**config.mk**
```make
export PLATFORM = ihp-sg13g2
export DESIGN_NAME = ste_btn_debounce
export DESIGN_NICKNAME = d
export VERILOG_FILES = /design/src/rtl/ste_btn_debounce.sv
export SDC_FILE = /design/constraint.sdc
export NUM_CORES = 1
export LEC_CHECK = 0
export BUFFER_PORTS_ARGS = -buffer_cell sg13g2_buf_4
export CAP_MARGIN = 10
export CORE_MARGIN = 17
export CORE_UTILIZATION = 50
export DETAILED_ROUTE_END_ITERATION = 12
export MAX_ROUTING_LAYER = Metal4
export PLACE_DENSITY_LB_ADDON = 0.2
export SETUP_SLACK_MARGIN = 0.3
export SLEW_MARGIN = 15
export SYNTH_ARGS = -nofsm -noshare
export SYNTH_HDL_FRONTEND = slang
export SYNTH_SLANG_ARGS = --single-unit
```
**constraint.sdc**
```tcl
create_clock -name clk -period 2.5 [get_ports clk]
set_input_delay 0.125 -clock clk [delete_from_list [all_inputs] [get_ports clk]]
set_output_delay 0.125 -clock clk [all_outputs]
set_load 0.005 [all_outputs]
```
**src/rtl/ste_btn_debounce.sv**
```systemverilog
`default_nettype none
// ste_btn_debounce: synchronizes and debounces a push-button, giving a level and a one-cycle press pulse.
// Optional auto-repeat while held is compiled in by defining STE_BTN_AUTOREPEAT_EN.  Rev 1.0
module ste_btn_debounce #(
  parameter logic [19:0] DEBOUNCE_CYCLES = 20'd1_000_000
`ifdef STE_BTN_AUTOREPEAT_EN
  ,
  parameter logic [23:0] REPEAT_CYCLES   = 24'd10_000_000
`endif
) (
  input  logic clk,
  input  logic reset_ni,
  input  logic btn_i,
  output logic trig_pls,
  output logic btn_level_o
);

  typedef enum logic [1:0] {
    IDLE         = 2'd0,
    PRESS_WAIT   = 2'd1,
    HELD         = 2'd2,
    RELEASE_WAIT = 2'd3
  } state_e;

  localparam logic [19:0] DEB_LAST = DEBOUNCE_CYCLES - 20'd1;

  logic        sync1_q;
  logic        btn_sync_q;
  state_e      state_q, state_d;
  logic [19:0] cnt_q, cnt_d;
  logic        trig_q, trig_d;
  logic        level_q, level_d;

`ifdef STE_BTN_AUTOREPEAT_EN
  localparam logic [23:0] REP_LAST = REPEAT_CYCLES - 24'd1;
  logic [23:0] rep_q, rep_d;
`endif

  always_ff @(posedge clk or negedge reset_ni) begin
    if (!reset_ni) begin
      sync1_q    <= 1'b0;
      btn_sync_q <= 1'b0;
      state_q    <= IDLE;
      cnt_q      <= 20'd0;
      trig_q     <= 1'b0;
      level_q    <= 1'b0;
    end else begin
      sync1_q    <= btn_i;
      btn_sync_q <= sync1_q;
      state_q    <= state_d;
      cnt_q      <= cnt_d;
      trig_q     <= trig_d;
      level_q    <= level_d;
    end
  end

`ifdef STE_BTN_AUTOREPEAT_EN
  always_ff @(posedge clk or negedge reset_ni) begin
    if (!reset_ni) begin
      rep_q <= 24'd0;
    end else begin
      rep_q <= rep_d;
    end
  end
`endif

  always_comb begin
    state_d = state_q;
    cnt_d   = cnt_q;
    trig_d  = 1'b0;
    level_d = level_q;
`ifdef STE_BTN_AUTOREPEAT_EN
    rep_d   = rep_q;
`endif
    case (state_q)
      IDLE: begin
        if (btn_sync_q) begin
          state_d = PRESS_WAIT;
          cnt_d   = 20'd0;
        end
      end
      PRESS_WAIT: begin
        if (!btn_sync_q) begin
          state_d = IDLE;
          cnt_d   = 20'd0;
        end else if (cnt_q == DEB_LAST) begin
          state_d = HELD;
          cnt_d   = 20'd0;
          trig_d  = 1'b1;
          level_d = 1'b1;
`ifdef STE_BTN_AUTOREPEAT_EN
          rep_d   = 24'd0;
`endif
        end else begin
          cnt_d = cnt_q + 20'd1;
        end
      end
      HELD: begin
        if (!btn_sync_q) begin
          state_d = RELEASE_WAIT;
          cnt_d   = 20'd0;
`ifdef STE_BTN_AUTOREPEAT_EN
          rep_d   = 24'd0;
`endif
        end
`ifdef STE_BTN_AUTOREPEAT_EN
        // Repeat only while the button is still seen held; a release sample takes priority.
        else if (rep_q == REP_LAST) begin
          rep_d  = 24'd0;
          trig_d = 1'b1;
        end else begin
          rep_d = rep_q + 24'd1;
        end
`endif
      end
      RELEASE_WAIT: begin
        if (btn_sync_q) begin
          state_d = HELD;
          cnt_d   = 20'd0;
`ifdef STE_BTN_AUTOREPEAT_EN
          rep_d   = 24'd0;
`endif
        end else if (cnt_q == DEB_LAST) begin
          state_d = IDLE;
          cnt_d   = 20'd0;
          level_d = 1'b0;
        end else begin
          cnt_d = cnt_q + 20'd1;
        end
      end
      default: begin
        state_d = IDLE;
        cnt_d   = 20'd0;
      end
    endcase
  end

  assign trig_pls    = trig_q;
  assign btn_level_o = level_q;

endmodule
`default_nettype wire

```
# ---- Word-level counts from Yosys, hierarchy flattened
# Cells that the tools add are included.
dict set report op_classes {
  bitwise_logic 0
  n_shift 0
  muxes 21
  reduce_logical 5
  n_lt_le_gt_ge 0
  n_addsub 1
  eq_ne 12
  div 0
  mul 0
}
# operator count
set ops {}
lappend ops {{20-bit two-way mux} 5}
lappend ops {{20-bit case mux with 4 select lines} 1}
lappend ops {{20-bit by 1-bit adder with 20-bit output, second input constant} 1}
lappend ops {{20-bit equality test, second input constant} 1}
lappend ops {{2-bit two-way mux} 6}
lappend ops {{2-bit inequality test, second input constant} 6}
lappend ops {{2-bit case mux with 4 select lines} 1}
lappend ops {{1-bit two-way mux} 7}
lappend ops {{3-bit inequality test, second input constant} 2}
lappend ops {{5-bit AND reduction} 1}
lappend ops {{2-bit equality test, second input constant} 2}
lappend ops {{4-bit AND reduction} 1}
lappend ops {{2-bit by 1-bit equality test with 1-bit output, second input constant} 1}
lappend ops {{2-bit zero test} 1}
lappend ops {{1-bit case mux with 2 select lines} 1}
lappend ops {{2-bit AND reduction} 1}
lappend ops {{2-bit nonzero test} 1}
dict set report word_totals {
  romBits 0
  mem_count 0
  ram_bits 0
  output_inout_bits 2
  latch_bits 0
  reg_bits 26
  wordCells 45
  input_bits 3
}

# ---- Longest topological paths before layout
# Gate-level depths: netlist (run 1).
dict set report depth {
  depth_word 4
  ltp_mapped 6
  mapped_depth_nobuf 5
}

# ---- Worst setup path after synthesis (run 1)
# OpenSTA, ideal clock, no wires.
dict set report synth_timing {
  path_kind {register -> register}
  from {register cnt_q[6]}
  to {register cnt_q[15]}
  synth_period_minus_slack_ns 1.116
  t_arrival_ns 0.997
  required_ns 2.381
  setup_slack_ns 1.384
  setup_time_ns 0.119
  path_buffers 0
  stages_incl_launch_ff 6
  path_cell_list {dfrbpq_1 nand4_1 nor3_2 nand3_1 a21o_1 a21o_1}
}
dict set report synth_via {
  elab_chain_len 4
  elab_cells_between_ends 6
  cone_classes {add/sub: 1; eq/ne: 1; mux: 4}
}
# item line
set synth_rtl {}
lappend synth_rtl {{from (decl)} 30} ;# logic [19:0] cnt_q, cnt_d;
lappend synth_rtl {{from (signal assigned)} 51} ;# cnt_q <= cnt_d;
lappend synth_rtl {{20-bit by 1-bit adder with 20-bit output or 20-bit equality test (tied branches)} --}
lappend synth_rtl {{20-bit two-way mux *} {86, 123}}
lappend synth_rtl {{20-bit two-way mux, on equally long branches} {117, 83}}
lappend synth_rtl {{20-bit case mux with 4 select lines *} 75} ;# case (state_q)
# Mark *: on every way between the ends. The rest lies on a longest branch, timed or not.
# A chain may end at the register's enable or synchronous reset.

# ---- Worst setup path in the final report (run 1)
dict set report layout_timing {
  from {register cnt_q[1]}
  to {register cnt_q[6]}
}
# Same word-level chain as after synthesis.

==> reports/metrics.cfg, run 1 <==
[outcome]
outcome = finished clean

[run]
drv_cap = 0

[drt]
wl_um = 4010
ant_nets = 0
drt_iter0_drc = 88
vias = 1224
wl_per_cell_um = 22.8
drc = 0
post_drt_via_cell_ratio = 6.95
firstDrtPassIters = 4

[sta]
setup_viol = 0
slew_headroom = 0.836
hold_viol_final = 0
fmax_mhz = 638
rsz0062_at_grt = false
fin_crit_ns = 1.57
drv_slew = 0
drv_fanout = 0
fin_crit_sh = 0.627
tightest_slew_ns = 0.410
final.setup.tns_ns = 0
fin_hold_ws_ns = 0.140
clock_skew_ns = 0.00219

[power]
p_comb_frac = 0.034
leakage_nw = 144
powerDensity_mw_per_mm2 = 279
p_sw_mw = 0.104
ir_worst_vdd_uv = 1980
p_clk_frac = 0.212
p_int_mw = 0.649
swShare = 0.138
seq_power_share = 0.754

[clocking]
cts_sinks = 26
htree_levels = 2
postCtsHoldBufs = 0
cts.path.max_buffers = 2
post_cts_resized = 0
numCtsBuffers = 5
clockRootBuffer = buf_4
postCtsSetupBuffers = 0
clkTransAtPathRegs_ns = 0.05
clk-insertion-delay-late_ns = 0.19
cts_tree = done

[die]
core-area_mm2 = 0.00480
io_pins = 5
num_rows = 18
dieWidth_um = 105
die_h_um = 105
num_tap_cells = 0
die_area_mm2 = 0.0110
initial_core_util = 0.525

[setup_path]
crit_path_end_kind = flop
critical_path_class = reg2reg
cp_max_fo = 8
start_kind = flop
reg2reg_depth = 5
crit-reg2reg-capture = cnt_q[6]
worstPathArrival_ns = 1.64
reg2reg_from = cnt_q[1]
reg2reg_slack_ns = 0.93
cp.required_ns = 2.57

[global_routing]
top_usage_layer = Metal2
globalRouteOverflowTotal = 0
antenna_found_initial = 0
grtUsagemetal2 = 0.154
grt_pass1_wl_um = 7090
globalRoutemetal3Util = 0.0858
grt_max_degree = 9
grt_pass1_vias = 1221
grt.metal4_usage = 0
grt_usage = 0.0804

[final_layout]
seqCellArea_mm2 = 0.00127
drive_gt1_frac = 0.0739
final_cell_area_mm2 = 0.00270
utilization = 0.562
fillCellCount = 260
diodes = 0
multi_input_area_mm2 = 0.00113
synthToLayoutAreaGrowth_pct = 7.06
layout.nets = 179

[place]
dp_hpwl_um = 3000
port_buffers = 4
placed_area_mm2 = 0.00260
globalplace.congestion = 0.555

[synth]
netlist-cell-type-count = 26
ys_seq_area_frac = 0.506
synthesis.area_mm2 = 0.00252
syn_area_per_cell_um2 = 15.7
synth_most_common_cell = dfrbpq_1
synth.area.top_cells = dfrbpq_1, o21ai_1, nand3_1, nand2_1, nand4_1
synthCells = 160
syn_nets = 163
ys_seq_elements = 26
synth_top_area_frac = 0.506
ys_warn_count = 1
synthTopCellsByCount = dfrbpq_1, o21ai_1, nand2_1
yosys.area.top_type = dfrbpq_1
ys.flop_type = dfrbpq_1

[worst_hold_path]
hold_path.class = in2async

==> per-stage QoR <==
step	setup WS, ns	power [mW]	cells
after floorplan	1.38	0.587	160
after global placement	1.06	0.599	168
after detailed placement	0.951	0.600	168
after CTS	0.949	0.758	175
after global routing	0.750	0.779	176
final	0.933	0.753	176
==> flip-flops by register name (all words and copies together), names as in the netlist <==
name	flops
trig_pls	1
btn_level_o	1
state_q	2
btn_sync_q	1
sync1_q	1
cnt_q	20
==> logic make-up after synthesis <==
group	after synthesis	synth area share
buf+inv	17	0.0447
xor+xnor	4	0.0231
simple gates	76	0.282
compound gates	36	0.137
flops	26	0.506
mux	1	0.00721
==> power by group through the flow <==
| stage | Clock (mW) | Combinational [mW] | Sequential, mW |
|---|---|---|---|
| finish | 0.160 | 0.0258 | 0.568 |
| global route | 0.183 | 0.0291 | 0.567 |
| CTS | 0.165 | 0.0251 | 0.567 |
| detailed placement | 0 | 0.0246 | 0.575 |
| global placement | 0 | 0.0242 | 0.574 |
| floorplan | 0 | 0.0127 | 0.574 |
==> metal layers <==
| layer | share of wire | wire, µm |
|---|---|---|
| Metal5 | 0 | 0 |
| Metal4 | 0.028 | 112 |
| Metal3 | 0.45 | 1830 |
| Metal2 | 0.52 | 2080 |
==> how the worst max path moves through the flow <==
stage | startpoint | endpoint | slack (ns) | cells past startpoint
after detailed placement | cnt_q[1] | cnt_q[6] | 0.95 | 5
after CTS | cnt_q[1] | cnt_q[6] | 0.95 | 5
after global placement | cnt_q[1] | cnt_q[18] | 1.06 | 5
after floorplan | cnt_q[6] | cnt_q[15] | 1.38 | 5
after global routing | cnt_q[1] | cnt_q[6] | 0.75 | 5
final | cnt_q[1] | cnt_q[6] | 0.93 | 5
==> cells in the final DEF, fill, tap and decap left out, drive strengths merged <==
cell / instances
or2: 2
nand3: 14
xor2: 3
inv: 13
nor3: 8
nor4: 7
nand3b: 3
buf: 19
a21oi: 5
dlygate4sd3: 1
nor2: 9
mux2: 1
a21o: 3
and2: 3
nand4: 9
xnor2: 1
a22oi: 4
and4: 1
nand2: 17
nand2b: 3
o21ai: 24
dfrbpq: 26
==> worst max-delay path, cell delays in order (launching register included) <==
cell      delay [ns]
dfrbpq_1        0.24
nand4_1         0.38
nor2_2          0.26
nand4_1         0.28
nand2_1         0.19
o21ai_1         0.10
==> final cells by class <==
class	instances	area share
flip-flops and latches	26	0.472
inverters	11	0.0222
multi-input cells	117	0.420
clock inverters	2	0.00404
clock buffers	5	0.0269
repair buffers	15	0.0545
Power figures use the tool's default switching activity.
==> run 2, diff against run 1 <==
- ABC_AREA: unset -> 1
- clock period: 2.5 -> 1.55 ns (I/O delays scaled with it)
==> reports/metrics.cfg, run 2 <==
[clocking]
clockRootBuffer = buf_2  ; was buf_4
numCtsBuffers = 5  ; unchanged
clk-insertion-delay-late_ns = 0.20  ; was 0.19 ns
cts.path.max_buffers = 2  ; unchanged
cts_sinks = 26  ; unchanged
cts_tree = done  ; unchanged
htree_levels = 2  ; unchanged
clkTransAtPathRegs_ns = 0.08  ; was 0.05 ns

[power]
p_total_mw = 1.16  ; was 0.753 mW
leakage_nw = 105  ; was 144 nW
powerDensity_mw_per_mm2 = 401  ; was 279 mW/mm²
ir_worst_vdd_uv = 3310  ; was 1980 µV

[final_layout]
instances_no_fill = 211  ; was 176
utilization = 0.663  ; was 0.562
synthToLayoutAreaGrowth_pct = 24.5  ; was 7.06%
fillCellCount = 223  ; was 260
layout.nets = 214  ; was 179
layout_common_cells = buf_1, inv_1, dfrbpq_1  ; was dfrbpq_1, o21ai_1, nand2_1
drive_gt1_frac = 0.227  ; was 0.0739
final_cell_area_mm2 = 0.00288  ; was 0.00270 mm²
largest_register = cnt_q  ; unchanged
largest_register_ffs = 20  ; unchanged
top_regs = cnt_q (20), state_q (2)  ; unchanged
final_common_cell = buf_1  ; was dfrbpq_1
diodes = 0  ; unchanged

[synth]
synthTopCellsByCount = inv_1, dfrbpq_1, o21ai_1  ; was dfrbpq_1, o21ai_1, nand2_1
synthesis.area_mm2 = 0.00232  ; was 0.00252 mm²
synth_top_area_frac = 0.550  ; was 0.506
ys_seq_area_frac = 0.550  ; was 0.506
synth.area.top_cells = dfrbpq_1, o21ai_1, inv_1, nand2_1, nor2_1  ; was dfrbpq_1, o21ai_1, nand3_1, nand2_1, nand4_1
ys.flop_type = dfrbpq_1  ; unchanged
ys_warn_count = 1  ; unchanged
syn_nets = 158  ; was 163
netlist-cell-type-count = 17  ; was 26
synthCells = 155  ; was 160
synth_most_common_cell = inv_1  ; was dfrbpq_1
yosys.area.top_type = dfrbpq_1  ; unchanged
syn_area_per_cell_um2 = 14.9  ; was 15.7 µm²
ys_seq_elements = 26  ; unchanged

[drt]
wl_um = 3980  ; was 4010 µm
wl_metal3_um = 1690  ; was 1830 µm
drc = 0  ; unchanged
ant_nets = 0  ; unchanged
vias = 1213  ; was 1224
drt_iter0_drc = 123  ; was 88
post_drt_via_cell_ratio = 5.75  ; was 6.95
drt-metal2-wl_um = 2070  ; was 2080 µm
wl_per_cell_um = 18.9  ; was 22.8 µm
firstDrtPassIters = 4  ; unchanged
metal4_length_um = 226  ; was 112 µm

[setup_path]
crit_top_cell = nor3_2  ; was nand4_1
cpPeakStageDelay_ns = 0.21  ; was 0.38 ns
cp.required_ns = 1.64  ; was 2.57 ns
start_kind = flop  ; unchanged
crit_path_end_kind = flop  ; unchanged
crit-reg2reg-capture = cnt_q[19]  ; was cnt_q[6]
critPathLaunch = cnt_q[1]  ; unchanged
reg2reg_from = cnt_q[1]  ; unchanged
path_cells = nand2_2 > nor3_2 > nand4_1 > nor3_2 > nand3_1 > nor3_2 > nand3_1 > nor3_2 > nand3_1 > nand2b_1 > nor2b_2  ; was nand4_1 > nor2_2 > nand4_1 > nand2_1 > o21ai_1
worst-path-buf-inv = 0  ; unchanged
timing.critical_path.depth = 11  ; was 5
crit_slowest_cell = dfrbpq_2  ; was nand4_1
worst_setup_path_endpoint = cnt_q[19]  ; was cnt_q[6]
cp_max_fo = 4  ; was 8
critical_path_class = reg2reg  ; unchanged
crit_family = simple AND/OR/NAND/NOR gates  ; unchanged
reg2reg_slack_ns = 0.008  ; was 0.93 ns
reg2reg_depth = 11  ; was 5
worstPathArrival_ns = 1.63  ; was 1.64 ns

[die]
core-area_mm2 = 0.00435  ; was 0.00480 mm²
num_rows = 17  ; was 18
die_h_um = 102  ; was 105 µm
dieWidth_um = 102  ; was 105 µm
die_area_mm2 = 0.0104  ; was 0.0110 mm²
num_tap_cells = 0  ; unchanged
initial_core_util = 0.532  ; was 0.525
io_pins = 5  ; unchanged

[outcome]
outcome = finished clean  ; unchanged

[sta]
setup_viol = 0  ; unchanged
drv_slew = 0  ; unchanged
fin_crit_ns = 1.54  ; was 1.57 ns
rsz0062_at_grt = true  ; was false
drv_fanout = 0  ; unchanged
fin_crit_sh = 0.995  ; was 0.627
fmax_mhz = 649  ; was 638 MHz
tightest_slew_ns = 0.222  ; was 0.410 ns
slew_headroom = 0.912  ; was 0.836
final.setup.tns_ns = 0  ; unchanged
hold_viol_final = 0  ; unchanged
clock_skew_ns = 0.0102  ; was 0.00219 ns

[global_routing]
grt_pass1_wl_um = 6120  ; was 7090 µm
globalRouteOverflowTotal = 0  ; unchanged
antenna_found_initial = 0  ; unchanged
grt_pass1_vias = 1121  ; was 1221
grt_usage = 0.0736  ; was 0.0804
grt_max_degree = 9  ; unchanged

[place]
place_inst = 171  ; was 168
globalplace.congestion = 0.587  ; was 0.555
placed_area_mm2 = 0.00246  ; was 0.00260 mm²
port_buffers = 4  ; unchanged
dp_hpwl_um = 2550  ; was 3000 µm

[worst_hold_path]
hold_path.class = in2async  ; unchanged

[run]
drv_cap = 0  ; unchanged

-- run 2: cell types whose count changed after synthesis, moves of 4 or more --
cell     change
a22oi_1      -4
nor2_1       +9
inv_1       +21
nand4_1      -4
o21ai_1      -4
a21oi_1      +4
nor4_1       -4
nand3_1      -5
-- run 2: final cells by class --
class	instances	area [µm²]	area share
Clock inverter	2	10.9	0.00378
Sequential cell	26	1280	0.443
Clock buffer	5	45.4	0.0157
Timing Repair Buffer	51	432	0.150
Multi-Input combinational cell	95	927	0.322
Inverter	32	191	0.0661
-- run 2: repair_timing --
action                                  CTS  global route
endpoints found under the hold margin     1             0
setup buffers                            11            21
endpoints found under the setup margin   14            19
hold buffers                              1             0
gates resized for setup                  12            21
pin swaps                                 5             9
-- run 2: worst min path at each step --
stage              from   endpoint
2_1_floorplan     btn_i    sync1_q
3_3_place_gp      btn_i    sync1_q
3_5_place_dp      btn_i    sync1_q
4_1_cts        reset_ni  cnt_q[14]
5_1_grt        reset_ni  cnt_q[14]
6_report       reset_ni  cnt_q[14]
-- run 2: through the flow --
stage / setup slack (ns) / hold slack [ns]
2_1_floorplan: -0.0163 / 0.110
3_3_place_gp: 0.0820 / 0.170
3_5_place_dp: 0.0193 / 0.170
4_1_cts: 0.0303 / 0.0670
5_1_grt: -0.158 / 0.0506
6_report: 0.00849 / 0.0698
-- run 2: cells by family (layout without fill, tap and decap cells) --
logic type / count (synthesis) / in the layout / synth area share
compound gates: 29 / 29 / 0.114
xor+xnor: 1 / 1 / 0.00627
buf+inv: 34 / 90 / 0.0815
flops: 26 / 26 / 0.550
simple gates: 65 / 65 / 0.248
-- run 2: routing by layer --
layer / share of wire / track usage
Metal3: 0.42 / 0.0819
Metal5: 0 / -
Metal4: 0.057 / 0
Metal2: 0.52 / 0.136
-- run 2: power breakdown --
part,total (mW),internal [mW],switching (mW)
Combinational,0.0523,0.0201,0.0321
Sequential,0.907,0.905,0.00267
Clock,0.198,0.0687,0.129
==> run 3, diff against run 2 <==
- SLEW_MARGIN: 15 -> 20
- clock period: 1.55 -> 2 ns (I/O delays scaled with it)
==> reports/metrics.cfg, run 3 (same netlist as run 2, synthesis figures left out) <==
[sta]
fmax_mhz = 590  ; was 649 MHz
final.setup.tns_ns = 0  ; unchanged
setup_viol = 0  ; unchanged
rsz0062_at_grt = true  ; unchanged
drv_slew = 0  ; unchanged
clock_skew_ns = 0.00702  ; was 0.0102 ns
drv_fanout = 0  ; unchanged
fin_crit_ns = 1.70  ; was 1.54 ns
tightest_slew_ns = 0.308  ; was 0.222 ns
slew_headroom = 0.877  ; was 0.912
fin_crit_sh = 0.848  ; was 0.995
fin_hold_ws_ns = 0.0862  ; was 0.0698 ns
hold_viol_final = 0  ; unchanged

[final_layout]
synthToLayoutAreaGrowth_pct = 11.7  ; was 24.5%
diodes = 0  ; unchanged
top_regs = cnt_q (20), state_q (2)  ; unchanged
drive_gt1_frac = 0.0973  ; was 0.227
largest_register = cnt_q  ; unchanged
layout_common_cells = inv_1, dfrbpq_1, o21ai_1, buf_1  ; was buf_1, inv_1, dfrbpq_1
final_common_cell = inv_1  ; was buf_1
layout.nets = 188  ; was 214
largest_register_ffs = 20  ; unchanged

[die]
initial_core_util = 0.532  ; unchanged
dieWidth_um = 102  ; unchanged
core-area_mm2 = 0.00435  ; unchanged
num_rows = 17  ; unchanged
io_pins = 5  ; unchanged
num_tap_cells = 0  ; unchanged
die_area_mm2 = 0.0104  ; unchanged
die_h_um = 102  ; unchanged

[clocking]
clockRootBuffer = buf_2  ; unchanged
htree_levels = 2  ; unchanged
numCtsBuffers = 5  ; unchanged
clkTransAtPathRegs_ns = 0.08  ; about the same
cts_tree = done  ; unchanged
cts.path.max_buffers = 2  ; unchanged
clk-insertion-delay-late_ns = 0.20  ; about the same
cts_sinks = 26  ; unchanged

[place]
dp_hpwl_um = 2410  ; was 2550 µm
port_buffers = 4  ; unchanged
globalplace.congestion = 0.585  ; was 0.587

[drt]
drt_iter0_drc = 56  ; was 123
ant_nets = 0  ; unchanged
vias = 1069  ; was 1213
wl_per_cell_um = 17.7  ; was 18.9 µm
drc = 0  ; unchanged
firstDrtPassIters = 4  ; unchanged
post_drt_via_cell_ratio = 5.78  ; was 5.75
wl_um = 3280  ; was 3980 µm

[global_routing]
grt_pass1_vias = 1011  ; was 1121
grt_pass1_wl_um = 5420  ; was 6120 µm
antenna_found_initial = 0  ; unchanged
grt_usage = 0.0651  ; was 0.0736
grt_max_degree = 9  ; unchanged
globalRouteOverflowTotal = 0  ; unchanged

[setup_path]
cp_max_fo = 5  ; was 4
cp.required_ns = 2.09  ; was 1.64 ns
crit-reg2reg-capture = cnt_q[19]  ; unchanged
reg2reg_depth = 11  ; unchanged
critical_path_class = reg2reg  ; unchanged
crit_path_end_kind = flop  ; unchanged
worstPathArrival_ns = 1.78  ; was 1.63 ns
reg2reg_from = cnt_q[1]  ; unchanged
reg2reg_slack_ns = 0.30  ; was 0.008 ns
start_kind = flop  ; unchanged

[outcome]
outcome = finished clean  ; unchanged

[power]
leakage_nw = 120  ; was 105 nW
ir_worst_vdd_uv = 2140  ; was 3310 µV
powerDensity_mw_per_mm2 = 344  ; was 401 mW/mm²

[worst_hold_path]
hold_path.class = in2async  ; unchanged

[run]
drv_cap = 0  ; unchanged

[run 3: changes by cell type in the layout (fill, tap and decap cells not counted), sizes merged]
cell  previous run  this run
buf             55        29
[run 3: critical path, stage by stage, from the launching register on]
cell	delay [ns]
dfrbpq_1	0.21
nand2_2	0.07
nor3_2	0.12
nand4_1	0.17
nor3_2	0.14
nand3_1	0.15
nor3_2	0.13
nand3_1	0.16
nor3_2	0.18
nand3_1	0.11
nand2b_1	0.05
nor2b_2	0.09
[run 3: area by class of cell]
type	instances	area, µm²
Clock buffer	5	45.4
Clock inverter	2	10.9
Fill cell	236	1760
Inverter	32	174
Multi-Input combinational cell	95	860
Sequential cell	26	1280
Timing Repair Buffer	25	220
[run 3: layer usage]
metal / GRT usage / share of wire / vias up / routed length (µm)
Metal3: 0.0750 / 0.46 / 17 / 1510
Metal5: - / 0 / - / 0
Metal1: - / - / 578 / -
Metal2: 0.117 / 0.51 / 474 / 1680
Metal4: 0 / 0.026 / 0 / 85
[run 3: report_power, final]
group,internal [mW],switching (mW)
Clock,0.0533,0.104
Sequential,0.700,0.00182
Combinational,0.00854,0.0207
Total,0.762,0.127
[run 3: timing repair]
item | 4_1_cts | 5_1_grt
setup buffers | 2 | 13
gates cloned | 0 | 0
endpoints found under the setup margin | 3 | 5
pin swaps | 2 | 9
hold buffers | 1 | 0
gates resized for setup | 0 | 3
endpoints found under the hold margin | 1 | 0
[run 3: how the worst max path moves through the flow]
stage	start	to	cells past startpoint
3_3_place_gp	cnt_q[1]	cnt_q[19]	11
4_1_cts	cnt_q[1]	cnt_q[19]	11
6_report	cnt_q[1]	cnt_q[19]	11
2_1_floorplan	cnt_q[1]	cnt_q[19]	11
5_1_grt	cnt_q[0]	cnt_q[19]	11
3_5_place_dp	cnt_q[1]	cnt_q[19]	11
[run 3: through the flow]
stage	instances	utilization	instance area [µm²]	power, mW	worst slack (ns)
floorplan	155	-	2320	0.730	0.434
global placement	162	0.551	2400	0.743	0.301
detailed placement	162	0.551	2400	0.744	0.242
finish	185	0.594	2590	0.889	0.304
global route	185	0.594	2590	0.918	0.147
CTS	172	0.571	2480	0.894	0.342
